**src/rtl/mem_access_ctrl_if.sv**
```systemverilog
// Mem-stage and data-bus signal bundle for mem_access_ctrl.
// master = the controller, slave = the pipeline/bus side driving it.
interface mem_access_ctrl_if #(
    parameter int ADDR_WIDTH = 32,
    parameter int DATA_WIDTH = 32
);
    logic                  req_i;
    logic                  we_i;
    logic [1:0]            size_i;
    logic                  unsigned_i;
    logic [ADDR_WIDTH-1:0] addr_i;
    logic [DATA_WIDTH-1:0] wdata_i;
    logic                  stall_o;
    logic                  done_o;
    logic                  err_o;
    logic [DATA_WIDTH-1:0] rdata_o;
    logic                  bus_req_o;
    logic                  bus_we_o;
    logic [ADDR_WIDTH-1:0] bus_addr_o;
    logic [3:0]            bus_be_o;
    logic [DATA_WIDTH-1:0] bus_wdata_o;
    logic                  bus_gnt_i;
    logic                  bus_rvalid_i;
    logic [DATA_WIDTH-1:0] bus_rdata_i;

    modport master (
        input  req_i, we_i, size_i, unsigned_i, addr_i, wdata_i,
        input  bus_gnt_i, bus_rvalid_i, bus_rdata_i,
        output stall_o, done_o, err_o, rdata_o,
        output bus_req_o, bus_we_o, bus_addr_o, bus_be_o, bus_wdata_o
    );

    modport slave (
        output req_i, we_i, size_i, unsigned_i, addr_i, wdata_i,
        output bus_gnt_i, bus_rvalid_i, bus_rdata_i,
        input  stall_o, done_o, err_o, rdata_o,
        input  bus_req_o, bus_we_o, bus_addr_o, bus_be_o, bus_wdata_o
    );
endinterface

```
**src/rtl/mem_access_ctrl.sv**
```systemverilog
// Load/store sequencer for a single-outstanding req/gnt/rvalid data bus,
// with byte-lane steering, load extension and alignment/timeout errors.
module mem_access_ctrl #(
    parameter int ADDR_WIDTH = 32,
    parameter int DATA_WIDTH = 32,
    parameter int TIMEOUT    = 255
) (
    input  logic              clk_i,
    input  logic              rst_i,
    mem_access_ctrl_if.master mem
);
    // state  | meaning
    // IDLE   | waiting for a load/store from the mem stage
    // REQ    | bus_req_o high, waiting for grant
    // WAIT   | load granted, waiting for read data
    // DONE   | access finished cleanly, done_o pulse
    // ERR    | misaligned/illegal/timeout, done_o + err_o pulse
    typedef enum logic [2:0] {
        S_IDLE,
        S_REQ,
        S_WAIT,
        S_DONE,
        S_ERR
    } state_t;

    localparam int TW = $clog2(TIMEOUT + 1);

    state_t                state;
    logic [TW-1:0]         tmo_cnt;
    logic [1:0]            lat_size;
    logic                  lat_unsigned;
    logic [1:0]            lat_off;

    logic                  misaligned;
    logic                  tmo_hit;
    logic [3:0]            be_next;
    logic [DATA_WIDTH-1:0] wdata_next;
    logic [DATA_WIDTH-1:0] shifted;
    logic [DATA_WIDTH-1:0] load_ext;

    always_comb begin
        misaligned = 1'b0;
        be_next    = 4'b1111;
        wdata_next = mem.wdata_i;
        case (mem.size_i)
            2'b00: begin
                be_next    = 4'b0001 << mem.addr_i[1:0];
                wdata_next = {4{mem.wdata_i[7:0]}};
            end
            2'b01: begin
                misaligned = mem.addr_i[0];
                be_next    = mem.addr_i[1] ? 4'b1100 : 4'b0011;
                wdata_next = {2{mem.wdata_i[15:0]}};
            end
            2'b10: misaligned = (mem.addr_i[1:0] != 2'b00);
            default: misaligned = 1'b1;
        endcase
    end

    // Load data is extracted from the lane picked by the latched byte offset.
    always_comb begin
        shifted  = mem.bus_rdata_i >> {lat_off, 3'b000};
        load_ext = shifted;
        case (lat_size)
            2'b00:   load_ext = {{(DATA_WIDTH-8){~lat_unsigned & shifted[7]}}, shifted[7:0]};
            2'b01:   load_ext = {{(DATA_WIDTH-16){~lat_unsigned & shifted[15]}}, shifted[15:0]};
            default: load_ext = shifted;
        endcase
    end

    assign tmo_hit = (tmo_cnt == TW'(TIMEOUT - 1));

    // Reset gates stall so every output reads 0 while rst_i is high.
    always_comb begin
        mem.stall_o = ~rst_i & (((state == S_IDLE) & mem.req_i) |
                                (state == S_REQ) | (state == S_WAIT));
    end

    always_ff @(posedge clk_i or posedge rst_i) begin
        if (rst_i) begin
            state           <= S_IDLE;
            tmo_cnt         <= '0;
            lat_size        <= 2'b00;
            lat_unsigned    <= 1'b0;
            lat_off         <= 2'b00;
            mem.done_o      <= 1'b0;
            mem.err_o       <= 1'b0;
            mem.rdata_o     <= '0;
            mem.bus_req_o   <= 1'b0;
            mem.bus_we_o    <= 1'b0;
            mem.bus_addr_o  <= '0;
            mem.bus_be_o    <= 4'b0000;
            mem.bus_wdata_o <= '0;
        end else begin
            mem.done_o <= 1'b0;
            mem.err_o  <= 1'b0;
            case (state)
                S_IDLE: begin
                    if (mem.req_i) begin
                        if (misaligned) begin
                            state      <= S_ERR;
                            mem.done_o <= 1'b1;
                            mem.err_o  <= 1'b1;
                        end else begin
                            state           <= S_REQ;
                            tmo_cnt         <= '0;
                            lat_size        <= mem.size_i;
                            lat_unsigned    <= mem.unsigned_i;
                            lat_off         <= mem.addr_i[1:0];
                            mem.bus_req_o   <= 1'b1;
                            mem.bus_we_o    <= mem.we_i;
                            mem.bus_addr_o  <= {mem.addr_i[ADDR_WIDTH-1:2], 2'b00};
                            mem.bus_be_o    <= be_next;
                            mem.bus_wdata_o <= wdata_next;
                        end
                    end
                end
                S_REQ: begin
                    tmo_cnt <= tmo_cnt + TW'(1);
                    if (mem.bus_gnt_i) begin
                        mem.bus_req_o <= 1'b0;
                        if (mem.bus_we_o) begin
                            state      <= S_DONE;
                            mem.done_o <= 1'b1;
                        end else begin
                            state <= S_WAIT;
                        end
                    end else if (tmo_hit) begin
                        state         <= S_ERR;
                        mem.bus_req_o <= 1'b0;
                        mem.done_o    <= 1'b1;
                        mem.err_o     <= 1'b1;
                    end
                end
                S_WAIT: begin
                    tmo_cnt <= tmo_cnt + TW'(1);
                    if (mem.bus_rvalid_i) begin
                        state       <= S_DONE;
                        mem.rdata_o <= load_ext;
                        mem.done_o  <= 1'b1;
                    end else if (tmo_hit) begin
                        state      <= S_ERR;
                        mem.done_o <= 1'b1;
                        mem.err_o  <= 1'b1;
                    end
                end
                S_DONE:  state <= S_IDLE;
                S_ERR:   state <= S_IDLE;
                default: state <= S_IDLE;
            endcase
        end
    end
endmodule

```
**src/flat_wrapper.sv**
```systemverilog
// flat-port wrapper written by rule: the top's interface ports become plain ports
module mem_access_ctrl_flat 
#(
    parameter int ADDR_WIDTH = 32,
    parameter int DATA_WIDTH = 32,
    parameter int TIMEOUT    = 255
)
  (clk_i, rst_i, mem_req_i, mem_we_i, mem_size_i, mem_unsigned_i, mem_addr_i, mem_wdata_i, mem_bus_gnt_i, mem_bus_rvalid_i, mem_bus_rdata_i, mem_stall_o, mem_done_o, mem_err_o, mem_rdata_o, mem_bus_req_o, mem_bus_we_o, mem_bus_addr_o, mem_bus_be_o, mem_bus_wdata_o);
  mem_access_ctrl_if #(.ADDR_WIDTH(ADDR_WIDTH), .DATA_WIDTH(DATA_WIDTH)) mem_i ();
  input  logic clk_i;
  input  logic rst_i;
  input wire logic [$bits(mem_i.req_i)-1:0] mem_req_i;
  input wire logic [$bits(mem_i.we_i)-1:0] mem_we_i;
  input wire logic [$bits(mem_i.size_i)-1:0] mem_size_i;
  input wire logic [$bits(mem_i.unsigned_i)-1:0] mem_unsigned_i;
  input wire logic [$bits(mem_i.addr_i)-1:0] mem_addr_i;
  input wire logic [$bits(mem_i.wdata_i)-1:0] mem_wdata_i;
  input wire logic [$bits(mem_i.bus_gnt_i)-1:0] mem_bus_gnt_i;
  input wire logic [$bits(mem_i.bus_rvalid_i)-1:0] mem_bus_rvalid_i;
  input wire logic [$bits(mem_i.bus_rdata_i)-1:0] mem_bus_rdata_i;
  output wire logic [$bits(mem_i.stall_o)-1:0] mem_stall_o;
  output wire logic [$bits(mem_i.done_o)-1:0] mem_done_o;
  output wire logic [$bits(mem_i.err_o)-1:0] mem_err_o;
  output wire logic [$bits(mem_i.rdata_o)-1:0] mem_rdata_o;
  output wire logic [$bits(mem_i.bus_req_o)-1:0] mem_bus_req_o;
  output wire logic [$bits(mem_i.bus_we_o)-1:0] mem_bus_we_o;
  output wire logic [$bits(mem_i.bus_addr_o)-1:0] mem_bus_addr_o;
  output wire logic [$bits(mem_i.bus_be_o)-1:0] mem_bus_be_o;
  output wire logic [$bits(mem_i.bus_wdata_o)-1:0] mem_bus_wdata_o;
  assign mem_i.req_i = mem_req_i;
  assign mem_i.we_i = mem_we_i;
  assign mem_i.size_i = mem_size_i;
  assign mem_i.unsigned_i = mem_unsigned_i;
  assign mem_i.addr_i = mem_addr_i;
  assign mem_i.wdata_i = mem_wdata_i;
  assign mem_i.bus_gnt_i = mem_bus_gnt_i;
  assign mem_i.bus_rvalid_i = mem_bus_rvalid_i;
  assign mem_i.bus_rdata_i = mem_bus_rdata_i;
  assign mem_stall_o = mem_i.stall_o;
  assign mem_done_o = mem_i.done_o;
  assign mem_err_o = mem_i.err_o;
  assign mem_rdata_o = mem_i.rdata_o;
  assign mem_bus_req_o = mem_i.bus_req_o;
  assign mem_bus_we_o = mem_i.bus_we_o;
  assign mem_bus_addr_o = mem_i.bus_addr_o;
  assign mem_bus_be_o = mem_i.bus_be_o;
  assign mem_bus_wdata_o = mem_i.bus_wdata_o;
  mem_access_ctrl #(.ADDR_WIDTH(ADDR_WIDTH), .DATA_WIDTH(DATA_WIDTH), .TIMEOUT(TIMEOUT)) u_core (.clk_i(clk_i), .rst_i(rst_i), .mem(mem_i));
endmodule
```
**config.mk**
```make
export PLATFORM = asap7
export DESIGN_NAME = mem_access_ctrl_flat
export DESIGN_NICKNAME = d
export VERILOG_FILES = /design/src/rtl/mem_access_ctrl_if.sv /design/src/rtl/mem_access_ctrl.sv /design/src/flat_wrapper.sv
export SDC_FILE = /design/constraint.sdc
export NUM_CORES = 1
export LEC_CHECK = 0
export BUFFER_PORTS_ARGS = -buffer_cell BUFx4_ASAP7_75t_R
export CAP_MARGIN = 20
export CORE_MARGIN = 0.75
export CORE_UTILIZATION = 34
export CORNER = WC
export CTS_BUF_LIST = BUFx4_ASAP7_75t_R BUFx8_ASAP7_75t_R
export CTS_CLUSTER_SIZE = 24
export DETAILED_ROUTE_END_ITERATION = 10
export PLACE_DENSITY = 0.57
export SKIP_LAST_GASP = 1
export SYNTH_ARGS = -nofsm -noshare
export SYNTH_HDL_FRONTEND = slang
export SYNTH_SLANG_ARGS = --single-unit
```
**constraint.sdc**
```tcl
# times in ps, capacitances in fF
create_clock -name clk_i -period 1720 [get_ports clk_i]
set_clock_uncertainty 15 [all_clocks]
set_input_delay 258 -clock clk_i [delete_from_list [all_inputs] [get_ports clk_i]]
set_output_delay 258 -clock clk_i [all_outputs]
set_load 2 [all_outputs]
```
# After elaboration in Yosys (flattened, before gate mapping)
# Cells that the tools add are included.
# word_totals
regBits	118
input_bits	105
out_inout_bits	105
elab_cells	75
# classes
n_addsub	1
eq_ne	9
shifts	2
mux	30
bitwise	9
reduce_logical	11
# op_table
op	count
case mux 32 bit (2 select lines)	2
>> shifter 32 x 5 -> 32 bit	1
two-way mux 8 bit	2
case mux 8 bit (2 select lines)	1
two-way mux 3 bit	5
two-way mux 1 bit	13
case mux 1 bit (3 select lines)	3
case mux 3 bit (3 select lines)	1
adder 8 x 1 -> 8 bit, second input constant	1
== test 8 bit, second input constant	1
case mux 4 bit (2 select lines)	1
AND reduction 3 bit	2
nonzero test 2 bit	3
bitwise AND 1 bit	4
== test 2 x 1 -> 1 bit, second input constant	2
logical NOT 2 bit	2
two-way mux 4 bit	1
!= test 2 bit, second input constant	2
AND reduction 4 bit	1
left shift 1 x 2 -> 4 bit, first input constant	1
== test 3 x 1 -> 1 bit, second input constant	1
== test 3 x 2 -> 1 bit, second input constant	1
logical NOT 3 bit	1
!= test 3 x 2 -> 1 bit, second input constant	1
6 further kinds	9

# Longest topological paths before layout
# Gate-level depths: netlist of run 1.
# logic_depth
word_depth	5
depth_mapped	8
depth_no_buf	5

# Least setup slack after synthesis of run 1
# OpenSTA, ideal clock, no wires.
# synth_timing
path_type	input to output
startpoint	input rst_i
endpoint	output mem_stall_o
t_arrival_ps	971.1
setup_slack_ps	475.9
path_stages	2
path_cell_list	INVx1 > OA21x2
# synth_via
elab_chain_len	2
# synth_rtl
item	line_no	text
from (decl)	flat_wrapper.sv:11	input logic rst_i;
NOT 1 bit	mem_access_ctrl.sv:75	mem.stall_o = ~rst_i & (((state == S_IDLE) & mem.req_i) |
bitwise AND 1 bit	mem_access_ctrl.sv:75	
to (decl)	flat_wrapper.sv:21	output wire logic [$bits(mem_i.stall_o)-1:0] mem_stall_o;
# Every way passes these cells.

# Worst setup path after layout of run 1
# layout_timing
startpoint	input mem_size_i[1]
endpoint	register, netlist name u_core.mem.bus_addr_o[24]
# layout_via
elab_chain_len	4
word_cells_on_any_way	6
classes_between	eq/ne (2); mux (1); bitwise (1); reduce/logical (2)
# layout_rtl
item	line_no	text
from (decl)	flat_wrapper.sv:14	input wire logic [$bits(mem_i.size_i)-1:0] mem_size_i;
== test 2 bit, or another cell as far along	mem_access_ctrl.sv:45	case (mem.size_i)
case mux 1 bit (3 select lines) (*)	mem_access_ctrl.sv:45	
NOT 1 bit (no source line) (*)	n/a	
AND reduction 3 bit (no source line) (*)	n/a	
# Mark *: on every way between the ends. The rest lies on a longest branch, timed or not.
# A chain may end at the register's enable or synchronous reset.

==> out/summary.txt, run 1 <==
CTS tree = done
Area Overhead vs Synth = 34.6%
Ports = 210
worst-path maximum fanout = 40
register area share after synthesis = 48.4%
final hold violations = 0
Mapped Area = 92.3 sq um
CP endpoint kind = flop
FF-to-FF End = u_core.mem.bus_addr_o[24]
H-tree depth = 4
Mapped Avg Cell Area = 0.137 sq um
asr flop ratio synth = 100%
DRC Markers = 0
Clk pwr share = 16.6%
largest family of logic cells by synthesized area = compound AO/OA/AOI/OAI gates
Slew Limit Fails = 0
Final nets = 1088
Tmin final = 743 ps
Compound-Gate Fraction of Synth Area = 27.9%
share of the synthesized area in the top cell type = 48.4%
Max Cap Viol = 0
cells on worst reg2reg path = 5
row count = 60
Buffers on Ports = 207
hpwl dp = 1.73 mm
RSZ-0062 raised after global routing = false
DR pass1 iterations = 3
P_leak = 1290 nW
setup TNS = 0 ps
grt M3 use = 16.3%
GPL Wtd Cong = 0.537
worst setup path class = input port to flop
CP delay by family, top = buffers and inverters
final period utilization = 43.2%
Unique masters post-synth = 31
slew margin rel. = 24.6%
Clock Sinks = 118
Multi-input gate area = 38.5 sq um
die height = 18.0 microns
total power = 0.371 mW
WP data required = 1782 ps
switching power = 0.130 mW
1st-iter DRT viols = 217
Flop pwr share = 33.0%
DR WL/cell = 2.14 microns
Sw Ratio = 34.9%
CP peak stage delay = 159 ps
Syn Inst Count = 675
area share of fa/ha/maj cells after synthesis = 0%
Max Clk Rate = 1350 MHz
hold crit path type = flop to flop
hold worst-path end = u_core.mem.rdata_o[12]
largest net degree at the start of global routing = 66
status = finished clean
DR vias = 7389
core area = 267 sq um
hold path start = u_core.mem.rdata_o[12]
Die W = 18.0 microns
M4 global-route usage = 4.00%
FF+latch area = 44.7 sq um
ant diodes = 0
# resized after CTS = 0
Root Driver = BUFx4
CP Cell Sequence = BUFx4 -> AO21x1 -> OAI21x1 -> NAND2x1 -> BUFx2 -> OA21x2
Fill cells = 1478
Setup Fix Bufs, Post-CTS = 0
simple-gate share of the synthesized area = 13.1%
R2R Path Start = u_core.state[0]
drt total wl = 2.39 mm
arrival time at the worst endpoint = 804 ps
Initial Util = 34.6%
ys flop type = DFFASRHQNx1
vias per cell = 6.62
Synth area leaders = DFFASRHQNx1 (48%), AO21x1 (10%), OA21x2 (6.3%)
Hold Buf Count CTS = 0
Internal Power = 0.240 mW
flop and latch count out of synthesis = 118
vias in the first global route = 6746
gr usage total = 8.98%
remaining antenna violation count = 0
first-pass GRT wire length = 3.65 mm
Pwr Density = 2990 mW/mm^2
crit path buf inv count = 2
R2R Setup Slk = 1108 ps
Startpoint Class = input port
Final Instance Count excl. Fillers = 1116
peak supply drop = 1.18 mV
XOR/XNOR Fraction of Synth Area = 0.695%
Worst-Skew Late Latency = 115 ps
combinational power share = 50.4%
grt peak-use layer = M2
final setup violating endpoints = 0
GR Util M2 = 21.6%
Yosys top cell by area = DFFASRHQNx1
CTS max path bufs = 2
global route total overflow = 0
Yosys warning count = 1
share of layout cells above drive strength 1 = 42.5%
CTS Buf Count = 17
CP max-delay cell = BUFx2
placed cells = 1084
Die ar. = 323 sq um
slew of the pin with the lowest slew margin = 241 ps
hold path cells = 1
Clock transition at path regs = 24 ps
## cells in the mapped netlist, types with 12 or more instances
cell type and count:
INVx1 124, DFFASRHQNx1 118, AO21x1 109, OA21x2 57, AND2x2 47, BUFx2 40, OA211x2 28, NAND2x1 25
OR2x2 25, OR3x1 15, AOI21x1 13, AND3x1 12
## cells by family after synthesis
kind of cell / after synthesis
XOR/XNOR: 4
other: 2
buffers and inverters: 170
AND/OR/NAND/NOR: 135
AO/OA/AOI/OAI: 246
flip-flops: 118
## worst reg2reg max path, stage by stage (launching register included)
cell and delay (ps):
DFFASRHQNx1 126, AND3x1 49, AND2x2 48, NAND2x1 106
BUFx2 162, OA21x2 74
## per-stage QoR
stage / util [%] / worst slack [ps] / hold WS, ps / cell area [sq um]
6_report: 46.6 / 977 / 68.2 / 124
5_1_grt: 46.6 / 956 / 71.8 / 124
4_1_cts: 46.6 / 982 / 69.7 / 124
3_5_place_dp: 44.7 / 865 / 68.9 / 119
3_3_place_gp: 44.7 / 873 / 68.0 / 119
2_1_floorplan: - / 476 / 65.5 / 97.5
## sequential cells by signal, summed over array words and instances (netlist names)
signal	cells
u_core.mem.bus_wdata_o	32
u_core.mem.bus_we_o	1
u_core.mem.bus_be_o	4
u_core.lat_size	2
u_core.mem.done_o	1
u_core.mem.bus_req_o	1
u_core.lat_unsigned	1
u_core.mem.bus_addr_o	30
u_core.tmo_cnt	8
u_core.mem.rdata_o	32
u_core.state	3
u_core.mem.err_o	1
u_core.lat_off	2
## how the worst max path moves through the flow
| stage | to | depth (start not counted) | slack (ps) | startpoint |
|---|---|---|---|---|
| 4_1_cts | u_core.mem.bus_addr_o[28] | 6 | 982 | mem_size_i[1] |
| 3_5_place_dp | u_core.mem.bus_addr_o[3] | 6 | 865 | mem_size_i[1] |
| 6_report | u_core.mem.bus_addr_o[24] | 6 | 977 | mem_size_i[1] |
| 3_3_place_gp | u_core.mem.bus_addr_o[23] | 6 | 873 | mem_size_i[1] |
| 2_1_floorplan | mem_stall_o | 2 | 476 | rst_i |
| 5_1_grt | u_core.mem.bus_addr_o[21] | 6 | 956 | mem_size_i[1] |
## power groups by stage
| stage | sequential (mW) | combinational, mW | clock [mW] |
|---|---|---|---|
| 2_1_floorplan | 0.121 | 0.128 | 0 |
| 3_3_place_gp | 0.124 | 0.188 | 0 |
| 3_5_place_dp | 0.124 | 0.189 | 0 |
| 4_1_cts | 0.123 | 0.189 | 0.0623 |
| 5_1_grt | 0.124 | 0.197 | 0.0646 |
| 6_report | 0.122 | 0.187 | 0.0618 |
## layer usage
layer / wire (microns) / vias to the layer above / share of wire (%)
M1: - / 2730 / -
M2: 968 / 4123 / 41
M3: 1070 / 429 / 45
M4: 253 / 107 / 11
M5: 93 / 0 / 3.9
M6: 0 / 0 / 0
M7: 0 / - / 0
## area by class of cell
class,count,share of cell area [%]
Tie cell,120,4.22
Sequential cell,118,36.0
Tap cell,120,2.81
Clock inverter,14,1.51
Timing Repair Buffer,215,17.5
Multi-Input combinational cell,385,31.0
Inverter,126,4.52
Clock buffer,18,2.47
## cells in the final DEF (no fill, tap or decap), drive strengths merged
| cell | netlist | routed |
|---|---|---|
| AND2 | 48 | 48 |
| AND3 | 12 | 12 |
| AND4 | 1 | 1 |
| AO21 | 109 | 109 |
| AO22 | 8 | 8 |
| AO221 | 18 | 18 |
| AOI21 | 13 | 13 |
| AOI211 | 1 | 1 |
| AOI22 | 9 | 9 |
| BUF | 44 | 233 |
| CKINVDC | 0 | 2 |
| DFFASRHQN | 118 | 118 |
| INV | 126 | 138 |
| NAND2 | 25 | 25 |
| NOR2 | 3 | 3 |
| NOR3 | 1 | 1 |
| OA21 | 57 | 57 |
| OA211 | 28 | 28 |
| OAI21 | 3 | 3 |
| OR2 | 25 | 25 |
| OR3 | 15 | 15 |
| OR4 | 3 | 3 |
| OR5 | 2 | 2 |
| TIEHI | 1 | 118 |
| TIELO | 1 | 2 |
| XOR2 | 4 | 4 |
No activity file was read; power rests on OpenSTA's default activity.
==> inputs of run 2 (changes only) <==
==> constraint.sdc (replaced) <==
# times in ps, capacitances in fF
create_clock -name clk_i -period 750 [get_ports clk_i]
set_clock_uncertainty 15 [all_clocks]
set_input_delay 112.5 -clock clk_i [delete_from_list [all_inputs] [get_ports clk_i]]
set_output_delay 112.5 -clock clk_i [all_outputs]
set_load 2 [all_outputs]
==> out/summary.txt, run 2 (synthesis results as in run 1) <==
CTS tree = done (unchanged)
Worst-Skew Late Latency = 115 ps (about the same)
Root Driver = BUFx4 (unchanged)
GPL Wtd Cong = 0.538 (was 0.537)
first-pass GRT wire length = 3.70 mm (was 3.65 mm)
peak supply drop = 2.65 mV (was 1.18 mV)
Sw Ratio = 35.3% (was 34.9%)
biggest regs = u_core.mem.bus_wdata_o (32), u_core.mem.rdata_o (32), u_core.mem.bus_addr_o (30) (unchanged)
final hold violations = 0 (unchanged)
CTS Buf Count = 17 (unchanged)
share of layout cells above drive strength 1 = 42.5% (about the same)
Pwr Density = 6770 mW/mm^2 (was 2990 mW/mm^2)
ant diodes = 0 (unchanged)
Final nets = 1089 (was 1088)
combinational power share = 50.4% (about the same)
CP endpoint kind = output port (was flop)
CP Cell Sequence = AND3x1 -> AND2x2 -> OA21x2 -> BUFx4 (was BUFx4 -> AO21x1 -> OAI21x1 -> NAND2x1 -> BUFx2 -> OA21x2)
# resized after CTS = 0 (unchanged)
Ports = 210 (unchanged)
CP peak stage delay = 121 ps (was 159 ps)
global route total overflow = 0 (unchanged)
worst setup path class = flop to output port (was input port to flop)
setup TNS = 0 ps (unchanged)
Clock Sinks = 118 (unchanged)
largest net degree at the start of global routing = 50 (was 66)
Die W = 18.0 microns (unchanged)
1st-iter DRT viols = 187 (was 217)
Initial Util = 34.6% (unchanged)
hpwl dp = 1.76 mm (was 1.73 mm)
leading cell type in the layout, fill and taps excluded = BUFx4 (unchanged)
final setup violating endpoints = 0 (unchanged)
die height = 18.0 microns (unchanged)
WP data required = 623 ps (was 1782 ps)
Flop pwr share = 32.9% (was 33.0%)
RSZ-0062 raised after global routing = false (unchanged)
DR WL/cell = 2.16 microns (was 2.14 microns)
DR vias = 7250 (was 7389)
final period utilization = 73.0%
cells on worst reg2reg path = 5 (unchanged)
cell depth of the worst setup path = 4 (was 6)
CP delay by family, top = flip-flops (was buffers and inverters)
Startpoint Class = flop (was input port)
CP max-delay cell = DFFASRHQNx1 (was BUFx2)
Clock transition at path regs = 27 ps (was 24 ps)
DR pass1 iterations = 4 (was 3)
Tmin final = 548 ps
switching power = 0.301 mW (was 0.130 mW)
gr usage total = 9.17% (was 8.98%)
CTS max path bufs = 2 (unchanged)
Slew Limit Fails = 0 (unchanged)
remaining antenna violation count = 0 (unchanged)
hold crit path type = input port to async pin (was flop to flop)
Max Cap Viol = 0 (unchanged)
most frequent cells in the layout = BUFx4 (208), INVx1 (123), DFFASRHQNx1 (118), TIEHIx1 (118), AO21x1 (109) (unchanged)
Internal Power = 0.550 mW (was 0.240 mW)
Max Clk Rate = 1830 MHz
H-tree depth = 4 (unchanged)
vias per cell = 6.49 (was 6.62)
worst-path maximum fanout = 7 (was 40)
arrival time at the worst endpoint = 420 ps (was 804 ps)
Die ar. = 323 sq um (unchanged)
P_leak = 1290 nW (about the same)
core area = 267 sq um (unchanged)
status = finished clean (unchanged)
Clk pwr share = 16.8% (was 16.6%)
row count = 60 (unchanged)
Setup Fix Bufs, Post-CTS = 0 (unchanged)
total power = 0.852 mW (was 0.371 mW)
vias in the first global route = 6847 (was 6746)
Hold Buf Count CTS = 0 (unchanged)
DRC Markers = 0 (unchanged)
slew margin rel. = 33.0% (was 24.6%)
Area Overhead vs Synth = 36.3% (was 34.6%)
drt total wl = 2.41 mm (was 2.39 mm)
Buffers on Ports = 207 (unchanged)
crit path buf inv count = 1 (was 2)
slew of the pin with the lowest slew margin = 214 ps (was 241 ps)
-- run 2: path summary, 6_finish.rpt --
| check | from | slack, ps | endpoint |
|---|---|---|---|
| min in group clk_i | mem_addr_i[31] | 24 | u_core.mem.bus_addr_o[31] |
| max in group asynchronous | rst_i | 519 | u_core.mem.rdata_o[15] |
| max | u_core.state[2] | 202 | mem_stall_o |
| min | rst_i | 18 | u_core.mem.bus_addr_o[23] |
| min reg2reg | u_core.mem.rdata_o[11] | 68 | u_core.mem.rdata_o[11] |
| max reg2reg | u_core.lat_off[1] | 222 | u_core.mem.rdata_o[26] |
-- run 2: final cells by class --
type | instances | area [sq um]
Clock buffer | 17 | 2.90
Clock inverter | 15 | 3.32
Fill cell | 1463 | 141
Inverter | 126 | 5.63
Multi-Input combinational cell | 385 | 38.5
Sequential cell | 118 | 44.7
Tap cell | 120 | 3.50
Tie cell | 120 | 5.25
Timing Repair Buffer | 216 | 22.0
-- run 2: power by group through the flow --
stage          Clock (mW)  Sequential (mW)  Combinational [mW]
5_1_grt             0.150            0.285               0.454
4_1_cts             0.145            0.280               0.434
3_3_place_gp            0            0.284               0.432
6_report            0.143            0.280               0.429
2_1_floorplan           0            0.275               0.293
3_5_place_dp            0            0.284               0.433
-- run 2: through the flow --
step / instance area [sq um] / worst slack, ps / hold slack (ps) / utilization (%) / std cells
2_1_floorplan: 97.5 / 129 / 65.5 / - / 793
3_3_place_gp: 120 / 200 / 68.2 / 44.8 / 1085
3_5_place_dp: 120 / 193 / 68.8 / 44.8 / 1085
4_1_cts: 126 / 198 / 15.0 / 47.2 / 1117
5_1_grt: 126 / 183 / 12.0 / 47.2 / 1117
6_report: 126 / 202 / 17.5 / 47.2 / 1117
-- run 2: routing by layer --
metal	vias to the layer above	track usage (%)	wire length, microns
M7	-	0	0
M6	0	0	0
M5	0	2.77	97
M4	105	4.05	263
M3	434	17.2	1090
M2	3979	21.4	962
M1	2732	-	-
